$ cat src/rtl/ws281x_decode_if.sv
// Byte-lane write port produced by the WS281x receiver, shaped like the LED layer RAM write side.
// The decoder drives it through the master modport; a RAM or checker listens through the slave modport.
interface ws281x_decode_if #(
   parameter int ADDR_WIDTH = 6
);
   logic                  wr_en_out;
   logic [ADDR_WIDTH-1:0] wr_addr_out;
   logic [7:0]            wr_data_out;
   logic [3:0]            wr_byte_en_out;
   logic                  wr_done_out;
   logic                  frame_err_out;

   modport master (
      output wr_en_out,
      output wr_addr_out,
      output wr_data_out,
      output wr_byte_en_out,
      output wr_done_out,
      output frame_err_out
   );

   modport slave (
      input wr_en_out,
      input wr_addr_out,
      input wr_data_out,
      input wr_byte_en_out,
      input wr_done_out,
      input frame_err_out
   );
endinterface

$ cat src/rtl/ws281x_decode.sv
// WS281x line receiver: classifies high-pulse widths into bits and writes MSB-first bytes into 32-bit word lanes.
// Define WS281X_DECODE_STAT_EN to add per-frame byte_cnt_out / glitch_cnt_out statistics.
//
// state      | meaning
// S_WAIT_RST | waiting for a low gap of rst_cnt_in cycles before decoding
// S_IDLE     | line low between bits; watches for rise or end-of-frame gap
// S_HIGH     | line high; pulse width measured, classified on the falling edge
module ws281x_decode #(
   parameter int SYNC_STAGES = 2,
   parameter int ADDR_WIDTH  = 6
) (
   input  logic        clk_in,
   input  logic        rst_n_in,
   input  logic        ws281x_code_in,
   input  logic [7:0]  bit_thr_in,
   input  logic [7:0]  min_high_in,
   input  logic [15:0] rst_cnt_in,
   ws281x_decode_if.master wr_if
`ifdef WS281X_DECODE_STAT_EN
   ,
   output logic [ADDR_WIDTH+2:0] byte_cnt_out,
   output logic [7:0]            glitch_cnt_out
`endif
);

   typedef enum logic [1:0] {
      S_WAIT_RST = 2'd0,
      S_IDLE     = 2'd1,
      S_HIGH     = 2'd2
   } state_t;

   localparam logic [ADDR_WIDTH-1:0] ADDR_MAX = {ADDR_WIDTH{1'b1}};

   state_t state_q, state_d;

   logic [SYNC_STAGES-1:0] sync_q;
   logic                   line_s, line_d;
   logic                   rise, fall;
   logic [7:0]             high_cnt;
   logic [15:0]            low_cnt;
   logic [15:0]            rst_eff;

   logic [7:0]            shreg;
   logic [2:0]            bit_cnt;
   logic [1:0]            byte_idx;
   logic [ADDR_WIDTH-1:0] addr;
   logic                  full;
   logic                  frame_active;
   logic                  clr_pend;

   logic       leave_wait, stuck, frame_end, shift_en, glitch_ev, err_clr;
   logic       bit_val;
   logic [7:0] shreg_nxt;

   assign line_s    = sync_q[SYNC_STAGES-1];
   assign rise      = line_s & ~line_d;
   assign fall      = ~line_s & line_d;
   assign rst_eff   = (rst_cnt_in == 16'd0) ? 16'd1 : rst_cnt_in;
   assign bit_val   = (high_cnt >= bit_thr_in);
   assign shreg_nxt = {shreg[6:0], bit_val};

   always_ff @(posedge clk_in or negedge rst_n_in) begin
      if (!rst_n_in) begin
         sync_q   <= '0;
         line_d   <= 1'b0;
         high_cnt <= 8'd0;
         low_cnt  <= 16'd0;
      end else begin
         sync_q <= {sync_q[SYNC_STAGES-2:0], ws281x_code_in};
         line_d <= line_s;
         if (rise)
            high_cnt <= 8'd1;
         else if (line_s && high_cnt != 8'hFF)
            high_cnt <= high_cnt + 8'd1;
         if (fall)
            low_cnt <= 16'd1;
         else if (!line_s && low_cnt != 16'hFFFF)
            low_cnt <= low_cnt + 16'd1;
      end
   end

   always_ff @(posedge clk_in or negedge rst_n_in) begin
      if (!rst_n_in)
         state_q <= S_WAIT_RST;
      else
         state_q <= state_d;
   end

   always_comb begin
      state_d = state_q;
      unique case (state_q)
         S_WAIT_RST: if (leave_wait) state_d = S_IDLE;
         S_IDLE:     if (rise) state_d = S_HIGH;
         S_HIGH: begin
            if (stuck)
               state_d = S_WAIT_RST;
            else if (fall)
               state_d = S_IDLE;
         end
         default:    state_d = S_WAIT_RST;
      endcase
   end

   // On the fall cycle low_cnt still holds the previous gap, so it must not qualify a wait exit.
   always_comb begin
      leave_wait = (state_q == S_WAIT_RST) && !line_s && !fall && (low_cnt >= rst_eff);
      stuck      = (state_q == S_HIGH) && line_s && (high_cnt == 8'hFF);
      frame_end  = (state_q == S_IDLE) && !line_s && frame_active && (low_cnt == rst_eff);
      shift_en   = (state_q == S_HIGH) && fall && (high_cnt >= min_high_in);
      glitch_ev  = (state_q == S_HIGH) && fall && (high_cnt < min_high_in);
      err_clr    = (state_q == S_IDLE) && rise && clr_pend;
   end

`ifdef WS281X_DECODE_STAT_EN
   logic [ADDR_WIDTH+2:0] bytes_wr;
   logic [7:0]            glitch_frm;
`endif

   always_ff @(posedge clk_in or negedge rst_n_in) begin
      if (!rst_n_in) begin
         shreg                <= 8'd0;
         bit_cnt              <= 3'd0;
         byte_idx             <= 2'd0;
         addr                 <= '0;
         full                 <= 1'b0;
         frame_active         <= 1'b0;
         clr_pend             <= 1'b0;
         wr_if.wr_en_out      <= 1'b0;
         wr_if.wr_addr_out    <= '0;
         wr_if.wr_data_out    <= 8'd0;
         wr_if.wr_byte_en_out <= 4'd0;
         wr_if.wr_done_out    <= 1'b0;
         wr_if.frame_err_out  <= 1'b0;
`ifdef WS281X_DECODE_STAT_EN
         bytes_wr       <= '0;
         glitch_frm     <= 8'd0;
         byte_cnt_out   <= '0;
         glitch_cnt_out <= 8'd0;
`endif
      end else begin
         wr_if.wr_en_out   <= 1'b0;
         wr_if.wr_done_out <= 1'b0;
         if (wr_if.wr_done_out || err_clr)
            wr_if.frame_err_out <= 1'b0;
         if (leave_wait)
            clr_pend <= 1'b1;
         else if (err_clr)
            clr_pend <= 1'b0;

         if (stuck || frame_end) begin
            shreg        <= 8'd0;
            bit_cnt      <= 3'd0;
            byte_idx     <= 2'd0;
            addr         <= '0;
            full         <= 1'b0;
            frame_active <= 1'b0;
`ifdef WS281X_DECODE_STAT_EN
            bytes_wr   <= '0;
            glitch_frm <= 8'd0;
`endif
         end

         if (stuck)
            wr_if.frame_err_out <= 1'b1;

         if (frame_end) begin
            wr_if.wr_done_out <= 1'b1;
            if (bit_cnt != 3'd0)
               wr_if.frame_err_out <= 1'b1;
`ifdef WS281X_DECODE_STAT_EN
            byte_cnt_out   <= bytes_wr;
            glitch_cnt_out <= glitch_frm;
`endif
         end

`ifdef WS281X_DECODE_STAT_EN
         if (glitch_ev && glitch_frm != 8'hFF)
            glitch_frm <= glitch_frm + 8'd1;
`endif

         if (shift_en) begin
            shreg        <= shreg_nxt;
            bit_cnt      <= bit_cnt + 3'd1;
            frame_active <= 1'b1;
            if (bit_cnt == 3'd7) begin
               // Once the last lane of the last word is written, further bytes only flag an error.
               if (full) begin
                  wr_if.frame_err_out <= 1'b1;
               end else begin
                  wr_if.wr_en_out      <= 1'b1;
                  wr_if.wr_data_out    <= shreg_nxt;
                  wr_if.wr_addr_out    <= addr;
                  wr_if.wr_byte_en_out <= 4'b1000 >> byte_idx;
                  byte_idx             <= byte_idx + 2'd1;
`ifdef WS281X_DECODE_STAT_EN
                  bytes_wr <= bytes_wr + 1'b1;
`endif
                  if (byte_idx == 2'd3) begin
                     if (addr == ADDR_MAX)
                        full <= 1'b1;
                     else
                        addr <= addr + 1'b1;
                  end
               end
            end
         end
      end
   end

endmodule

$ cat src/flat_wrapper.sv
// flat-port wrapper written by rule: the top's interface ports become plain ports
module ws281x_decode_flat 
#(
   parameter int SYNC_STAGES = 2,
   parameter int ADDR_WIDTH  = 6
)
  (clk_in, rst_n_in, ws281x_code_in, bit_thr_in, min_high_in, rst_cnt_in, wr_if_wr_en_out, wr_if_wr_addr_out, wr_if_wr_data_out, wr_if_wr_byte_en_out, wr_if_wr_done_out, wr_if_frame_err_out);
  ws281x_decode_if #(.ADDR_WIDTH(ADDR_WIDTH)) wr_if_i ();
  input  logic clk_in;
  input  logic rst_n_in;
  input  logic ws281x_code_in;
  input  logic [7:0] bit_thr_in;
  input  logic [7:0] min_high_in;
  input  logic [15:0] rst_cnt_in;
  output wire logic [$bits(wr_if_i.wr_en_out)-1:0] wr_if_wr_en_out;
  output wire logic [$bits(wr_if_i.wr_addr_out)-1:0] wr_if_wr_addr_out;
  output wire logic [$bits(wr_if_i.wr_data_out)-1:0] wr_if_wr_data_out;
  output wire logic [$bits(wr_if_i.wr_byte_en_out)-1:0] wr_if_wr_byte_en_out;
  output wire logic [$bits(wr_if_i.wr_done_out)-1:0] wr_if_wr_done_out;
  output wire logic [$bits(wr_if_i.frame_err_out)-1:0] wr_if_frame_err_out;
  assign wr_if_wr_en_out = wr_if_i.wr_en_out;
  assign wr_if_wr_addr_out = wr_if_i.wr_addr_out;
  assign wr_if_wr_data_out = wr_if_i.wr_data_out;
  assign wr_if_wr_byte_en_out = wr_if_i.wr_byte_en_out;
  assign wr_if_wr_done_out = wr_if_i.wr_done_out;
  assign wr_if_frame_err_out = wr_if_i.frame_err_out;
  ws281x_decode #(.SYNC_STAGES(SYNC_STAGES), .ADDR_WIDTH(ADDR_WIDTH)) u_core (.clk_in(clk_in), .rst_n_in(rst_n_in), .ws281x_code_in(ws281x_code_in), .bit_thr_in(bit_thr_in), .min_high_in(min_high_in), .rst_cnt_in(rst_cnt_in), .wr_if(wr_if_i));
endmodule
$ cat config.mk
export PLATFORM = ihp-sg13g2
export DESIGN_NAME = ws281x_decode_flat
export DESIGN_NICKNAME = d
export VERILOG_FILES = /design/src/rtl/ws281x_decode_if.sv /design/src/rtl/ws281x_decode.sv /design/src/flat_wrapper.sv
export SDC_FILE = /design/constraint.sdc
export NUM_CORES = 1
export LEC_CHECK = 0
export BUFFER_PORTS_ARGS = -buffer_cell sg13g2_buf_2
export CORE_UTILIZATION = 28
export DETAILED_ROUTE_END_ITERATION = 10
export PLACE_DENSITY = 0.56
export SETUP_SLACK_MARGIN = 0.02
export SYNTH_ARGS = -nofsm -noshare
export SYNTH_HDL_FRONTEND = slang
export SYNTH_SLANG_ARGS = --single-unit
$ cat constraint.sdc
create_clock -name clk_in -period 2.7 [get_ports clk_in]
set_clock_uncertainty 0.2 [all_clocks]
set_input_delay 0.135 -clock clk_in [delete_from_list [all_inputs] [get_ports clk_in]]
set_output_delay 0.135 -clock clk_in [all_outputs]
set_load 0.01 [all_outputs]
# ---- Word level (Yosys, flattened, before mapping)
# Cells that the tools add are included.
dict set report totals {
  reg_bits 71
  latchBits 0
  mem_bits_rw 0
  mem_bits_ro 0
  in_bits 35
  elab_cells 116
  mem_count 0
}
dict set report classes {
  add_sub_neg 5
  n_mul 0
  div 0
  n_lt_le_gt_ge 3
  n_eq_ne 12
  shift 1
  mux 45
  bitwise 5
  n_reduce_logical 27
}
# op n
set op_table {}
lappend op_table {{$mux 16} 3}
lappend op_table {{$mux 6} 6}
lappend op_table {{$mux 1} 21}
lappend op_table {{$add 16x1->16 const B} 1}
lappend op_table {{$eq 16x16->1} 1}
lappend op_table {{$ge 16x16->1} 1}
lappend op_table {{$ge 8x8->1} 2}
lappend op_table {{$logic_not 16->1} 1}
lappend op_table {{$mux 2} 8}
lappend op_table {{$mux 8} 2}
lappend op_table {{$ne 16x16->1 const B} 1}
lappend op_table {{$logic_and 1x1->1} 14}
lappend op_table {{$mux 7} 2}
lappend op_table {{$add 8x1->8 const B} 1}
lappend op_table {{$eq 8x8->1 const B} 1}
lappend op_table {{$ne 8x8->1 const B} 1}
lappend op_table {{$reduce_bool 2->1} 4}
lappend op_table {{$add 6x1->6 const B} 1}
lappend op_table {{$eq 6x6->1 const B} 1}
lappend op_table {{$mux 3} 2}
lappend op_table {{$pmux 2 s3} 1}
lappend op_table {{$reduce_and 3->1} 2}
lappend op_table {{$eq 2x2->1 const B} 2}
lappend op_table {{$ne 2x1->1 const B} 2}
lappend op_table {{12 further kinds} 17}

# ---- Depth between registers and ports, before layout
# Gate-level depths: netlist of run 1.
dict set report logic_depth {
  depth_word 12
  depth_mapped 11
  ltp_nobuf 7
}

# ---- Worst setup path after synthesis of run 1
# Ideal clock, no wire load.
dict set report synth_path {
  path_type {register -> register}
  from {reg u_core.low_cnt[3]}
  to {reg u_core.low_cnt[1]}
  arrival_ns 1.384
  required_time_ns 2.374
  slack_ns 0.990
  path_stages_with_launch 12
  path_buffers 4
  path_cell_list {dfrbpq_1 buf_8 and4_1 buf_8 and4_1 buf_8 nand4_1 o21ai_1 buf_4 or2_2 mux2_1 o21ai_1}
}
dict set report synth_via {
  elab_chain_cells 3
}
# element line_no
set synth_rtl {}
lappend synth_rtl {{start: declaration} ws281x_decode.sv:40} ;# logic [15:0] low_cnt;
lappend synth_rtl {{start signal: assignment} ws281x_decode.sv:78} ;# low_cnt <= low_cnt + 16'd1;
lappend synth_rtl {{$ne 16x16->1} ws281x_decode.sv:77} ;# else if (!line_s && low_cnt != 16'hFFFF)
lappend synth_rtl {{$logic_and 1x1->1} ws281x_decode.sv:77}
lappend synth_rtl {{$reduce_bool 2->1 (no source line)} -}
# Every way passes these cells.
# A chain may end at the register's enable or synchronous reset.

# ---- Final worst setup path of run 1
dict set report layout_path {
  from {reg u_core.line_d}
  to {reg u_core.shreg[3]}
}
dict set report layout_via {
  elab_chain_cells 4
}
# element line_no
set layout_rtl {}
lappend layout_rtl {{start: declaration} ws281x_decode.sv:37} ;# logic line_s, line_d;
lappend layout_rtl {{start signal: assignment} ws281x_decode.sv:70} ;# line_d <= line_s;
lappend layout_rtl {{$and 1x1->1 *} ws281x_decode.sv:57} ;# assign fall = ~line_s & line_d;
lappend layout_rtl {{$logic_and 1x1->1 * (2 in a row)} ws281x_decode.sv:109} ;# shift_en = (state_q == S_HIGH) && fall && (high_cnt >= min_high_in);
lappend layout_rtl {{$mux 7 or $reduce_bool 2->1 (tied branches)} -}
lappend layout_rtl {{end signal: assignment} ws281x_decode.sv:182} ;# shreg <= shreg_nxt;
lappend layout_rtl {{end: declaration} ws281x_decode.sv:43} ;# logic [7:0] shreg;
# Mark *: on every way between the ends. The rest lies on a longest branch, timed or not.

==> reports/metrics.cfg, run 1 <==
[yosys]
muxShareOfSynthArea_pct=3.123
synth_area_sq_um=7553
synth_comb_area_leader=simple AND/OR/NAND/NOR gates
ys_seq_elements=71
yosys_warnings=1
synth-simple-area-share_pct=25.25
synth_seq_area_share_pct=46.05
synthesis.nets=523
synth_area_per_cell_sq_um=15.48
syn_inst=488
synth_compound_area_share_pct=14.58
synthXorXnorAreaFrac_pct=3.075
netlist-cell-type-count=34

[detailed_routing]
wl_metal2_microns=8323
dr.pass1.iters=4
routed-via-count=3566
route.metal3.wl_microns=5694
drc=0
drtIter0Drc=251
metal4_length_microns=393
ant_nets=0
wire_per_inst_microns=25.50
viasPerCell=6.312
drt-total-wl_microns=14410

[power]
leakage_nw=1167
p_int_mw=2.474
seqPwrFrac_pct=51.1
power_switching_mw=0.5365
power.share.clock_pct=42.0
p_comb_share_pct=6.9
power_density_nw_per_um2=347.2
ir_worst_vdd_mv=3.379
swShare_pct=17.81

[global_routing]
grt_pass1_vias=3568
grt_usage_pct=4.917
grt_pass1_wl_microns=22670
grt_max_degree=17
antenna_found_initial=0
overflow=0

[final_layout]
design_area_sq_um=8675
final_common_cell=dfrbpq_1
layout_common_cells=dfrbpq_1, nand2_1, buf_2
final.fill_count=1746
n_antenna_cell=0
syn_to_final_growth_pct=14.85
fin_nets=593
final_layout_size_suffix_gt1_share_pct=13.81

[clock_tree]
cts_setup_buffers=0
clk_pin_slew_ns=0.03
numCtsBuffers=17
clock-sinks=71
clk_path_buf_depth=2
clock_latency_ns=0.29
cts_tree=done
ctsRootBufferMaster=buf_8
htreeDepth=4

[floorplan]
start_util_pct=28.39
die_width_microns=199.2
num_rows=43
num_tap_cells=0
coreArea_sq_um=26600
die-area_sq_um=39700
die-height_microns=199.2
ios=56

[sta]
tns_ns=0
fin_crit_ns=2.076
finalMaxSlewViolations=0
grt_setup_unrepaired=no
fmax_mhz=481.6
hold_viol=1
drv_fanout=1
worst_slew_pin_slew_ns=0.3642
holdWs_ns=-0.002214
max_slew_margin_pct=85.47
setup_viol=0
finalCritPeriodShare_pct=76.90

[worst_setup_path]
crit_arrival_ns=2.04
slowest_delay_ns=0.28
cp_max_fo=8
critPathKind=flop to flop
path_common_cell=buf_1
crit_required_ns=2.66
crit_chain=inv_1 > nor2_1 > nand3_1 > a221oi_1 > buf_1 > buf_1 > buf_1 > nand2_1 > o21ai_1
startpoint_type=flop
crit_path_top_delay_cell=a221oi_1
end_kind=flop

[place]
io_buffers=55
gp_routability_congestion=0.4691
hpwl_microns=11330
dpl_cell_area_sq_um=7827

[run]
drv_cap=0

[run_status]
violations=hold timing, fanout limit
status=finished with violations

[min_path]
hp-class=flop to flop

==> synthesized netlist by cell type (all sizes together) <==
| master | instances | area (sq um) |
|---|---|---|
| dfrbpq | 71 | 3478 |
| nand2 | 57 | 417.3 |
| o21ai | 54 | 489.9 |
| inv | 34 | 185.1 |
| buf | 33 | 413.7 |
| a21oi | 26 | 246.8 |
| nor2 | 26 | 192.3 |
| nand3 | 24 | 217.7 |
| nand2b | 23 | 208.7 |
| nor2b | 16 | 145.2 |
| nor3 | 14 | 127.0 |
| mux2 | 13 | 235.9 |
| xnor2 | 13 | 188.7 |
| a22oi | 12 | 130.2 |
| and2 | 12 | 108.9 |
| a221oi | 10 | 145.2 |
| and4 | 8 | 116.1 |
| nand4 | 8 | 87.09 |
| nor4 | 8 | 97.98 |
| a21o | 7 | 88.91 |
| or2 | 5 | 47.17 |
| and3 | 4 | 50.80 |
| nand3b | 4 | 50.80 |
| xor2 | 3 | 43.55 |
| or3 | 2 | 25.40 |
| or4 | 1 | 14.52 |
==> logic make-up after synthesis <==
logic type,after synthesis
XOR/XNOR,16
AO/OA/AOI/OAI,109
AND/OR/NAND/NOR,212
flip-flops,71
multiplexers,13
buffers and inverters,67
==> per-stage QoR <==
step	power [mW]	hold slack [ns]	setup slack, ns	std cells	util (%)
floorplan	1.716	-0.03277	0.9905	488	-
global route	3.111	0.01374	0.4173	565	32.61
finish	3.012	-0.002214	0.6236	565	32.61
detailed placement	1.754	-0.01578	0.6171	536	29.42
global placement	1.749	-0.01594	0.7180	536	29.42
CTS	3.030	0.002013	0.6363	565	32.61
==> path summary, 6_finish.rpt <==
kind | from | endpoint | slack [ns] | cells after the start
max reg2reg | u_core.line_d | u_core.shreg[3] | 0.62 | 9
min reg2reg | u_core.sync_q[0] | u_core.sync_q[1] | -0.002 | 0
min | u_core.sync_q[0] | u_core.sync_q[1] | -0.002 | 0
max in group asynchronous | rst_n_in | u_core.low_cnt[11] | 1.31 | 5
max | u_core.line_d | u_core.shreg[3] | 0.62 | 9
min in group asynchronous | rst_n_in | u_core.shreg[2] | 0.25 | 2
==> per-layer routing <==
layer	track usage (%)	share of wire [%]	vias up
Metal4	0.04476	2.7	0
Metal3	7.090	40	92
Metal1	-	-	1887
Metal2	13.19	58	1587
Metal5	0	0	-
==> flip-flops by register name, indices dropped and copies added (netlist names), 2 cells and up <==
| name | count |
|---|---|
| u_core.wr_if.wr_data_out | 8 |
| u_core.low_cnt | 16 |
| u_core.byte_idx | 2 |
| u_core.wr_if.wr_byte_en_out | 4 |
| u_core.high_cnt | 8 |
| u_core.shreg | 7 |
| u_core.state_q | 2 |
| u_core.bit_cnt | 3 |
| u_core.wr_if.wr_addr_out | 6 |
| u_core.addr | 6 |
| u_core.sync_q | 2 |
==> worst max-delay path, delay by kind of cell, from the launching register on <==
kind,cells,cell delay [ns]
AND/OR/NAND/NOR,3,0.50
flip-flops,1,0.24
AO/OA/AOI/OAI,2,0.32
buffers and inverters,4,0.69
==> power groups by stage <==
stage / clock (mW) / combinational, mW / sequential, mW
after CTS: 1.28 / 0.209 / 1.54
after global routing: 1.33 / 0.234 / 1.55
after floorplan: 0 / 0.195 / 1.52
final: 1.26 / 0.208 / 1.54
after global placement: 0 / 0.200 / 1.55
after detailed placement: 0 / 0.203 / 1.55
==> final cells by class <==
| type | count | area [sq um] | share of cell area (%) |
|---|---|---|---|
| Clock inverter | 9 | 48.99 | 0.5647 |
| Inverter | 34 | 185.1 | 2.133 |
| Multi-Input combinational cell | 350 | 3476 | 40.08 |
| Timing Repair Buffer | 84 | 736.6 | 8.492 |
| Clock buffer | 17 | 749.3 | 8.638 |
| Sequential cell | 71 | 3478 | 40.10 |
==> what timing repair did <==
item                                   4_1_cts  5_1_grt
resized for setup                            0        0
endpoints found under the hold margin        8        0
hold buffers                                 3        0
Note: power is estimated with default switching activity, not from simulation.
==> inputs of run 2 (changes only) <==
- clock period: 2.7 -> 2.1 ns (I/O delays scaled with it)
==> reports/metrics.cfg, run 2 (same netlist as run 1, synthesis figures left out) <==
[run_status]
status=finished with violations
violations=fanout limit

[sta]
max_slew_margin_pct=88.40
fin_ws_ns=0.2015
finalMaxSlewViolations=0
setup_viol=0
drv_fanout=1
grt_setup_unrepaired=no
finalCritPeriodShare_pct=90.41
hold_viol=0
worst_slew_pin_slew_ns=0.2908
tns_ns=0
fin_crit_ns=1.899
fmax_mhz=526.7

[floorplan]
start_util_pct=28.39
coreArea_sq_um=26600
die_width_microns=199.2
num_tap_cells=0
ios=56
num_rows=43
die-area_sq_um=39700
die-height_microns=199.2

[detailed_routing]
drt-total-wl_microns=14130
viasPerCell=6.247
routed-via-count=3586
dr.pass1.iters=4
drc=0
wire_per_inst_microns=24.62
drtIter0Drc=130
ant_nets=0

[final_layout]
final.fill_count=1768
design_area_sq_um=8754
final_layout_size_suffix_gt1_share_pct=14.11
layout_common_cells=dfrbpq_1, buf_2, nand2_1
regMostFlops=u_core.low_cnt
fin_nets=602
largest_reg_flops=16
post-route-util_pct=32.91
n_antenna_cell=0
reg_top3=u_core.low_cnt: 16 flops, u_core.high_cnt: 8 flops, u_core.wr_if.wr_data_out: 8 flops
syn_to_final_growth_pct=15.90
final_common_cell=dfrbpq_1

[clock_tree]
clock-sinks=71
clk_pin_slew_ns=0.03
cts_tree=done
clock_latency_ns=0.29
clk_path_buf_depth=2
ctsRootBufferMaster=buf_8
numCtsBuffers=17
htreeDepth=4

[worst_setup_path]
critPathKind=flop to flop
r2r-start=u_core.low_cnt[0]
crit_required_ns=2.07
cp_max_fo=8
rr_worst_depth=8
crit_arrival_ns=1.87
startpoint_type=flop
end_kind=flop
reg2reg_slack_ns=0.20
r2r_end=u_core.low_cnt[11]

[run]
drv_cap=0

[global_routing]
grt_pass1_wl_microns=22180
grt_pass1_vias=3478
overflow=0
antenna_found_initial=0
grt_usage_pct=4.794
grt_max_degree=17

[min_path]
holdPathEnd=u_core.wr_if.wr_data_out[0]
hold_path_depth=5
hp-class=input pin to flop
min_from=bit_thr_in[6]

[place]
io_buffers=55
hpwl_microns=11120
gp_routability_congestion=0.4666
dpl_cell_area_sq_um=7865
dp_slack_ns=0.1310

[power]
leakage_nw=1158
ir_worst_vdd_mv=5.722
power_density_nw_per_um2=442.0

## run 2: cell count changes in the layout (fill, tap and decap cells not counted), sizes merged
cell,previous run,this run
buf,98,106
dlygate4sd3,3,4
## run 2: how the worst max path moves through the flow
stage                                 start                  to  slack, ns  depth (start not counted)
after floorplan           u_core.low_cnt[3]   u_core.low_cnt[1]       0.39                         11
after global placement    u_core.low_cnt[2]  u_core.low_cnt[11]       0.20                          8
after detailed placement  u_core.low_cnt[3]  u_core.low_cnt[11]       0.13                          8
after CTS                 u_core.low_cnt[3]  u_core.low_cnt[11]       0.13                          8
after global routing      u_core.low_cnt[3]  u_core.low_cnt[11]       0.06                          8
final                     u_core.low_cnt[0]  u_core.low_cnt[11]       0.20                          8
## run 2: per-layer routing
layer   GRT usage (%)  up-vias  wire [microns]
Metal1              -     1899               -
Metal3          6.889       83            5621
Metal2          12.75     1604            8151
Metal4         0.1902        0             357
Metal5              0        -               0
## run 2: final cells by class
cell class / count / area [sq um] / area share, %
timing repair buffer: 93 / 816.5 / 9.326
clock buffer: 17 / 749.3 / 8.560
clock inverter: 9 / 48.99 / 0.5596
inverter: 34 / 185.1 / 2.114
multi-input combinational: 350 / 3476 / 39.71
sequential: 71 / 3478 / 39.73
## run 2: where the power goes
part / total [mW] / switching [mW] / internal [mW]
clock network: 1.62 / 0.470 / 1.15
registers: 1.98 / 0.0659 / 1.91
logic: 0.268 / 0.149 / 0.119
## run 2: repair_timing
action	4_1_cts	5_1_grt
gates resized for setup	0	2
hold buffers	4	0
setup buffers	0	3
endpoints found under the setup margin	0	11
endpoints found under the hold margin	9	0
## run 2: critical path: stages (launching register included)
cell and delay, ns:
dfrbpq_1 0.25, and4_1 0.26, and4_1 0.26, nand4_1 0.19
o21ai_1 0.21, buf_2 0.18, nor4_1 0.07, xnor2_1 0.10
nor2_1 0.06
## run 2: through the flow
| step | power, mW | std cells | hold WS (ns) |
|---|---|---|---|
| after CTS | 3.896 | 571 | 0.01775 |
| final | 3.869 | 574 | 0.03259 |
| after global routing | 3.994 | 574 | 0.03841 |
| after detailed placement | 2.257 | 541 | -0.01551 |
| after floorplan | 2.206 | 488 | -0.06277 |
| after global placement | 2.248 | 541 | -0.01407 |
==> inputs of run 3 (changes only) <==
- CORE_MARGIN: unset -> 22
==> reports/metrics.cfg, run 3 (same netlist as run 1, synthesis figures left out) <==
[run_status]
status=finished with violations
violations=fanout limit

[sta]
worst_slew_pin_slew_ns=0.2967
finalCritPeriodShare_pct=93.07
fin_crit_ns=1.954
holdWs_ns=0.04147
max_slew_margin_pct=88.17
hold_viol=0
grt_setup_unrepaired=no
fin_ws_ns=0.1456
fmax_mhz=511.7
drv_fanout=1
setup_viol=0
finalMaxSlewViolations=0
tns_ns=0

[final_layout]
n_antenna_cell=0
final_common_cell=dfrbpq_1
largest_reg_flops=16
syn_to_final_growth_pct=16.14
final_cells=575
final_layout_size_suffix_gt1_share_pct=14.09
fin_nets=603
layout_common_cells=dfrbpq_1, nand2_1, buf_2
reg_top3=u_core.low_cnt: 16 flops, u_core.high_cnt: 8 flops, u_core.wr_if.wr_data_out: 8 flops
final.fill_count=1759
regMostFlops=u_core.low_cnt
post-route-util_pct=32.88
design_area_sq_um=8773

[clock_tree]
clock-sinks=71
ctsRootBufferMaster=buf_8
clock_latency_ns=0.29
cts_resized=0
htreeDepth=4
cts_tree=done
clk_pin_slew_ns=0.03
clk_path_buf_depth=2
numCtsBuffers=17

[floorplan]
coreArea_sq_um=26680
num_rows=43
die-height_microns=208.2
num_tap_cells=0
die-area_sq_um=43370
start_util_pct=28.31
die_width_microns=208.2
ios=56

[worst_setup_path]
reg2reg_slack_ns=0.15
end_kind=flop
crit_required_ns=2.07
rr_worst_depth=9
slowest_delay_ns=0.27
crit_arrival_ns=1.92
crit_start=u_core.low_cnt[2]
r2r_end=u_core.low_cnt[3]
crit_chain=and4_1 > and4_1 > nand4_1 > o21ai_1 > buf_1 > buf_1 > nor3_1 > a21oi_1 > o21ai_1
crit_path_top_delay_cell=and4_1
cp_max_fo=7
worstSetupEndpoint=u_core.low_cnt[3]
startpoint_type=flop
critPathKind=flop to flop
r2r-start=u_core.low_cnt[2]

[power]
p_total_mw=3.889
leakage_nw=1164
swShare_pct=18.10
power_switching_mw=0.7040
p_int_mw=3.184
ir_worst_vdd_mv=6.588
power_density_nw_per_um2=443.3
power.share.clock_pct=42.1
p_comb_share_pct=7.0
seqPwrFrac_pct=50.9

[detailed_routing]
drtIter0Drc=135
viasPerCell=6.280
wire_per_inst_microns=25.50
drc=0
routed-via-count=3611
dr.pass1.iters=4
ant_nets=0
drt-total-wl_microns=14670

[global_routing]
grt_pass1_wl_microns=22990
grt_max_degree=17
overflow=0
antenna_found_initial=0
grt_usage_pct=4.632
grt_pass1_vias=3674

[place]
placed_cells=544
dpl_cell_area_sq_um=7902
dp_slack_ns=0.1478
io_buffers=55
gp_routability_congestion=0.4782
hpwl_microns=11710

[min_path]
hp-class=input pin to flop

[run]
drv_cap=0

[run 3: cell count changes in the layout (fill, tap and decap cells not counted), sizes merged]
cell | before | now
buf | 106 | 107
[run 3: worst max-delay path: cells and delay by family (launching register included)]
kind | cells | cell delay (ns)
and+or+nand+nor | 4 | 0.80
AOI/OAI and AO/OA | 3 | 0.35
DFF | 1 | 0.25
buffers and inverters | 2 | 0.23
[run 3: layout make-up]
class / count / area [sq um] / share of cell area, %
inverters: 34 / 185.1 / 2.110
clock buffers: 17 / 749.3 / 8.542
repair buffers: 94 / 834.6 / 9.514
flip-flops and latches: 71 / 3478 / 39.65
multi-input cells: 350 / 3476 / 39.63
clock inverters: 9 / 48.99 / 0.5584
[run 3: power groups by stage]
stage,Combinational [mW],Clock (mW),Sequential [mW]
floorplan,0.251,0,1.95
global placement,0.257,0,1.99
detailed placement,0.265,0,2.00
CTS,0.271,1.66,1.98
global route,0.305,1.72,1.99
finish,0.271,1.64,1.98
[run 3: metal layers]
layer / wire [microns] / vias to the layer above / GRT usage (%)
Metal4: 378 / 0 / 0.08288
Metal3: 6184 / 85 / 7.011
Metal1: - / 1912 / -
Metal2: 8101 / 1614 / 12.01
Metal5: 0 / - / 0
[run 3: what timing repair did]
action | CTS | global route
setup buffers | 0 | 1
endpoints found under the hold margin | 8 | 0
endpoints found under the setup margin | 0 | 2
hold buffers | 4 | 0
[run 3: how the worst min path moves through the flow]
stage	slack, ns	depth (start not counted)	endpoint	startpoint
after floorplan	-0.06	0	u_core.sync_q[0]	ws281x_code_in
after global placement	-0.01	0	u_core.sync_q[1]	u_core.sync_q[0]
after global routing	0.02	5	u_core.wr_if.wr_data_out[0]	bit_thr_in[6]
after detailed placement	-0.01	0	u_core.sync_q[1]	u_core.sync_q[0]
after CTS	0.03	5	u_core.wr_if.wr_data_out[0]	bit_thr_in[6]
final	0.04	5	u_core.wr_if.wr_data_out[0]	bit_thr_in[6]
